[src/rtl/message_reader.sv]
// message_reader: streams a little-endian word buffer from data memory
// out as bytes over a valid/ready handshake, kicked by a start strobe.
//
// Ports:
//   clk, rst             clock, synchronous active-high reset
//   start, msg_len       begin read-out of msg_len bytes (sampled in IDLE)
//   mem_rd_en, mem_addr  synchronous-read memory request (word address)
//   mem_rdata            read data, valid the cycle after mem_rd_en
//   out_byte, out_valid  byte stream towards the consumer
//   out_ready            consumer accepts out_byte this cycle
//   busy, done           activity flag and end-of-message pulse
module message_reader #(
    parameter int ADDR_W    = 8,
    parameter int BASE_ADDR = 0,
    parameter int MAX_LEN   = 64
) (
    input  logic              clk,
    input  logic              rst,
    input  logic              start,
    input  logic [7:0]        msg_len,
    output logic              mem_rd_en,
    output logic [ADDR_W-1:0] mem_addr,
    input  logic [31:0]       mem_rdata,
    output logic [7:0]        out_byte,
    output logic              out_valid,
    input  logic              out_ready,
    output logic              busy,
    output logic              done
);

    localparam logic [2:0] S_IDLE = 3'd0;
    localparam logic [2:0] S_REQ  = 3'd1;
    localparam logic [2:0] S_WAIT = 3'd2;
    localparam logic [2:0] S_SEND = 3'd3;
    localparam logic [2:0] S_DONE = 3'd4;

    localparam logic [7:0]        MAX_B = 8'(MAX_LEN);
    localparam logic [ADDR_W-1:0] BASE  = ADDR_W'(BASE_ADDR);

    logic [2:0]        state;
    logic [7:0]        len;
    logic [7:0]        byte_cnt;
    logic [ADDR_W-1:0] word_idx;
    logic [31:0]       buffer;
    logic [1:0]        lane;

    logic [7:0]        cnt_next;
    logic [1:0]        lane_next;
    logic [7:0]        next_byte;
    logic [ADDR_W-1:0] idx_next;

    assign cnt_next  = byte_cnt + 8'd1;
    assign lane_next = lane + 2'd1;
    assign idx_next  = word_idx + ADDR_W'(1);
    // Byte shown after an acceptance; wraps to lane 0 harmlessly
    // when a refill follows, since WAIT reloads out_byte anyway.
    assign next_byte = buffer[{lane_next, 3'b000} +: 8];

    always_ff @(posedge clk) begin
        if (rst) begin
            state    <= S_IDLE;
            len      <= 8'd0;
            byte_cnt <= 8'd0;
            word_idx <= '0;
            buffer   <= 32'd0;
            lane     <= 2'd0;
            mem_addr <= '0;
            out_byte <= 8'd0;
        end else begin
            case (state)
                S_IDLE: begin
                    if (start) begin
                        len      <= (msg_len > MAX_B) ? MAX_B : msg_len;
                        byte_cnt <= 8'd0;
                        word_idx <= '0;
                        mem_addr <= BASE;
                        state    <= (msg_len == 8'd0) ? S_DONE : S_REQ;
                    end
                end
                S_REQ: begin
                    state <= S_WAIT;
                end
                S_WAIT: begin
                    buffer   <= mem_rdata;
                    lane     <= 2'd0;
                    out_byte <= mem_rdata[7:0];
                    state    <= S_SEND;
                end
                S_SEND: begin
                    if (out_ready) begin
                        byte_cnt <= cnt_next;
                        lane     <= lane_next;
                        out_byte <= next_byte;
                        if (cnt_next == len) begin
                            state <= S_DONE;
                        end else if (lane == 2'd3) begin
                            word_idx <= idx_next;
                            mem_addr <= BASE + idx_next;
                            state    <= S_REQ;
                        end
                    end
                end
                S_DONE: begin
                    state <= S_IDLE;
                end
                default: begin
                    state <= S_IDLE;
                end
            endcase
        end
    end

    assign mem_rd_en = (state == S_REQ);
    assign out_valid = (state == S_SEND);
    assign busy      = (state == S_REQ) || (state == S_WAIT)
                    || (state == S_SEND);
    assign done      = (state == S_DONE);

endmodule

[config.mk]
export PLATFORM = asap7
export DESIGN_NAME = message_reader
export DESIGN_NICKNAME = d
export VERILOG_FILES = /design/src/rtl/message_reader.sv
export SDC_FILE = /design/constraint.sdc
export NUM_CORES = 1
export LEC_CHECK = 0
export BUFFER_PORTS_ARGS = -buffer_cell BUFx2_ASAP7_75t_R
export CORE_UTILIZATION = 35
export CORNER = BC
export CTS_BUF_LIST = BUFx2_ASAP7_75t_R
export DETAILED_ROUTE_END_ITERATION = 6
export GPL_ROUTABILITY_DRIVEN = 0
export REMOVE_ABC_BUFFERS = 1
export SETUP_SLACK_MARGIN = 10.0
export SLEW_MARGIN = 10
export SYNTH_ARGS = -nofsm -noshare
export SYNTH_HDL_FRONTEND = slang
export SYNTH_SLANG_ARGS = --single-unit
[constraint.sdc]
# times in ps, capacitances in fF
create_clock -name clk -period 800 [get_ports clk]
set_clock_uncertainty 15 [all_clocks]
set_input_delay 160 -clock clk [delete_from_list [all_inputs] [get_ports clk]]
set_output_delay 160 -clock clk [all_outputs]
set_load 1 [all_outputs]
==> results.toml <==
[critical_path]
cp.depth = 4
r2r-end = "byte_cnt[4]"
critPathRequiredTime_ps = 625
cp_top_family = "buffers and inverters"
worstSetupEndpointType = "output port"
crit_arrival_ps = 314
crit_path_cell_trace = "INVx1 > OR3x1 > INVx1 > BUFx2"
ff2ff_path_depth = 6
path_max_fanout = 34
slowest_stage = "INVx1"
cp-start-kind = "flop"
cp_common_cell = "INVx1"
critPathMaxStageDelay_ps = 105
worstSetupPathType = "flop to output port"
r2r-start = "state[2]"
cp_num_buf_inv = 3
timing.reg2reg.setup_slack_ps = 438

[sta]
relSlewSlack_pct = 33.34
tightest_slew_ps = 213.3
setup-violations-final = 0
timing.fmax_mhz = 2047
hold_viol_final = 0
rsz0062_at_grt = "no"
fin_crit_sh_pct = 61.06
finalMaxSlewViolations = 0
fin_crit_ps = 488.5
setup_tns_ps = 0

[layout]
antenna_cells = 0
drive_gt1_share_pct = 42.98
fill_cells = 799
utilization_pct = 39.12
mostFrequentLayoutCells = "BUFx2, DFFHQNx1, OA211x2"
layout.nets = 516
final_common_cell = "BUFx2"
syn_to_final_growth_pct = 10.21

[logic_synthesis]
synth.avg_cell_area_um2 = 0.1273
yosysTopAreaCell = "DFFHQNx1"
yosysSeqAreaShare_pct = 36.06
synth_cell_type_count = 33
synth_seq_cells = 68
netlist_instances = 432
async_reset_ff_share_pct = 0
synth_top_area_share_pct = 36.06
ys_top_cells_by_area = "DFFHQNx1, OA211x2, NAND2x1"
ys.flop_type = "DFFHQNx1"
yosys_warnings = 1
synth.cell_area_um2 = 55.00

[drt]
drt-initial-drc-count = 86
first_pass_iters = 3
vias = 3831
post_drt_via_cell_ratio = 6.733
wl_mm = 1.072
drc = 0
detail-route-antenna-nets = 0
wire_per_inst_um = 1.884

[global_routing]
grt_pass1_vias = 3734
grt_usage_pct = 6.336
grt_pass1_wl_mm = 1.728
grt_overflow = 0
grt_max_degree = 65

[cts]
cts_hold_buf = 0
htree_num_levels = 3
cts_resized = 0
cts_num_sinks = 68
cts_tree = "built"
clock_latency_ps = 48
clk_pin_slew_ps = 26
numCtsBuffers = 9
postCtsSetupRepairBufs = 0
clockBufferDepth = 2
cts_root_buffer = "BUFx2"

[run]
cap_violations = 0

[pwr]
p_comb_share_pct = 26.7
leakage_nw = 38.23
switching_share_pct = 30.98
netSwitchingPower_mw = 0.09616
ir_drop_mv = 0.9612
p_per_area_nw_per_um2 = 5121
seq_power_share_pct = 50.8
cell_internal_pwr_mw = 0.2142
pwr-share-clk_pct = 22.5

[floorplan]
die_h_um = 14.54
die_x_um = 14.54
core_region_area_um2 = 154.9
start_util_pct = 35.50
num_rows = 46
dieArea_um2 = 211.3
io_pins = 64

[worst_hold_path]
min_to = "out_byte[7]"
hold_class = "flop to flop"
min_delay_path_depth = 2
min_from = "out_byte[7]"

[placement]
io_buffers = 63
hpwl_um = 756.9

[run_status]
status = "finished clean"
==> Yosys cell counts (all sizes together), types with 3 or more instances <==
library cell and instances:
OR4 6, AO21 19, INV 33, DFFHQN 68, NOR3 3, NAND2 45, AOI21 16, OAI21 11
AND2 19, XNOR2 6, AND3 11, BUF 35, OA21 36, OR3 24, XOR2 4, OR5 4
OA211 53, NOR2 23, AND5 7
==> final cells by class <==
cell class	count	area, um^2	area share [%]
clock buffers	11	0.8019	1.323
clock inverters	5	0.3645	0.6014
inverters	33	1.443	2.382
multi-input cells	296	30.81	50.83
flip-flops and latches	68	19.83	32.72
well taps	92	2.683	4.426
repair buffers	64	4.680	7.722
==> cell families after synthesis <==
group,synth area share [%]
compound gates,28.58
buf+inv,7.953
xor+xnor,2.916
flops,36.06
simple gates,24.50
==> tightest hold or removal path: cells and delay by family (launching register included) <==
kind / cells / cell delay (ps)
AOI/OAI and AO/OA: 1 / 21
buffers and inverters: 1 / 7
DFF: 1 / 37
==> power groups by stage <==
stage	sequential, mW	combinational, mW	clock [mW]
global placement	0.163	0.0821	0
detailed placement	0.163	0.0827	0
finish	0.158	0.0827	0.0699
global route	0.159	0.0872	0.0752
floorplan	0.162	0.0690	0
CTS	0.158	0.0830	0.0710
==> stage by stage <==
step	instance area [um^2]	instances	worst slack, ps	hold slack, ps	power (mW)
final	60.61	569	311.5	37.09	0.3104
after global routing	60.61	569	290.1	38.96	0.3209
after CTS	60.61	569	305.7	37.45	0.3119
after detailed placement	59.44	553	360.3	36.33	0.2459
after global placement	59.44	553	364.8	36.16	0.2452
after floorplan	52.07	397	422.9	34.99	0.2311
==> registers in the layout, indices dropped and copies added (netlist names) <==
signal    count
buffer       32
byte_cnt      8
out_byte      8
word_idx      8
len           7
state         3
lane          2
==> routing by layer <==
layer,track usage [%],routed length (um),up-vias
M3,11.89,506,151
M5,2.937,51,0
M6,0,0,0
M7,0,0,-
M2,14.26,448,2032
M4,1.934,65,50
M1,-,-,1598
==> how the worst max path moves through the flow <==
| stage | end | from |
|---|---|---|
| 2_1_floorplan | out_valid | state[2] |
| 3_3_place_gp | out_valid | state[2] |
| 3_5_place_dp | out_valid | state[2] |
| 4_1_cts | out_valid | state[2] |
| 5_1_grt | out_valid | state[2] |
| 6_report | out_valid | state[2] |
Power figures use the tool's default switching activity.
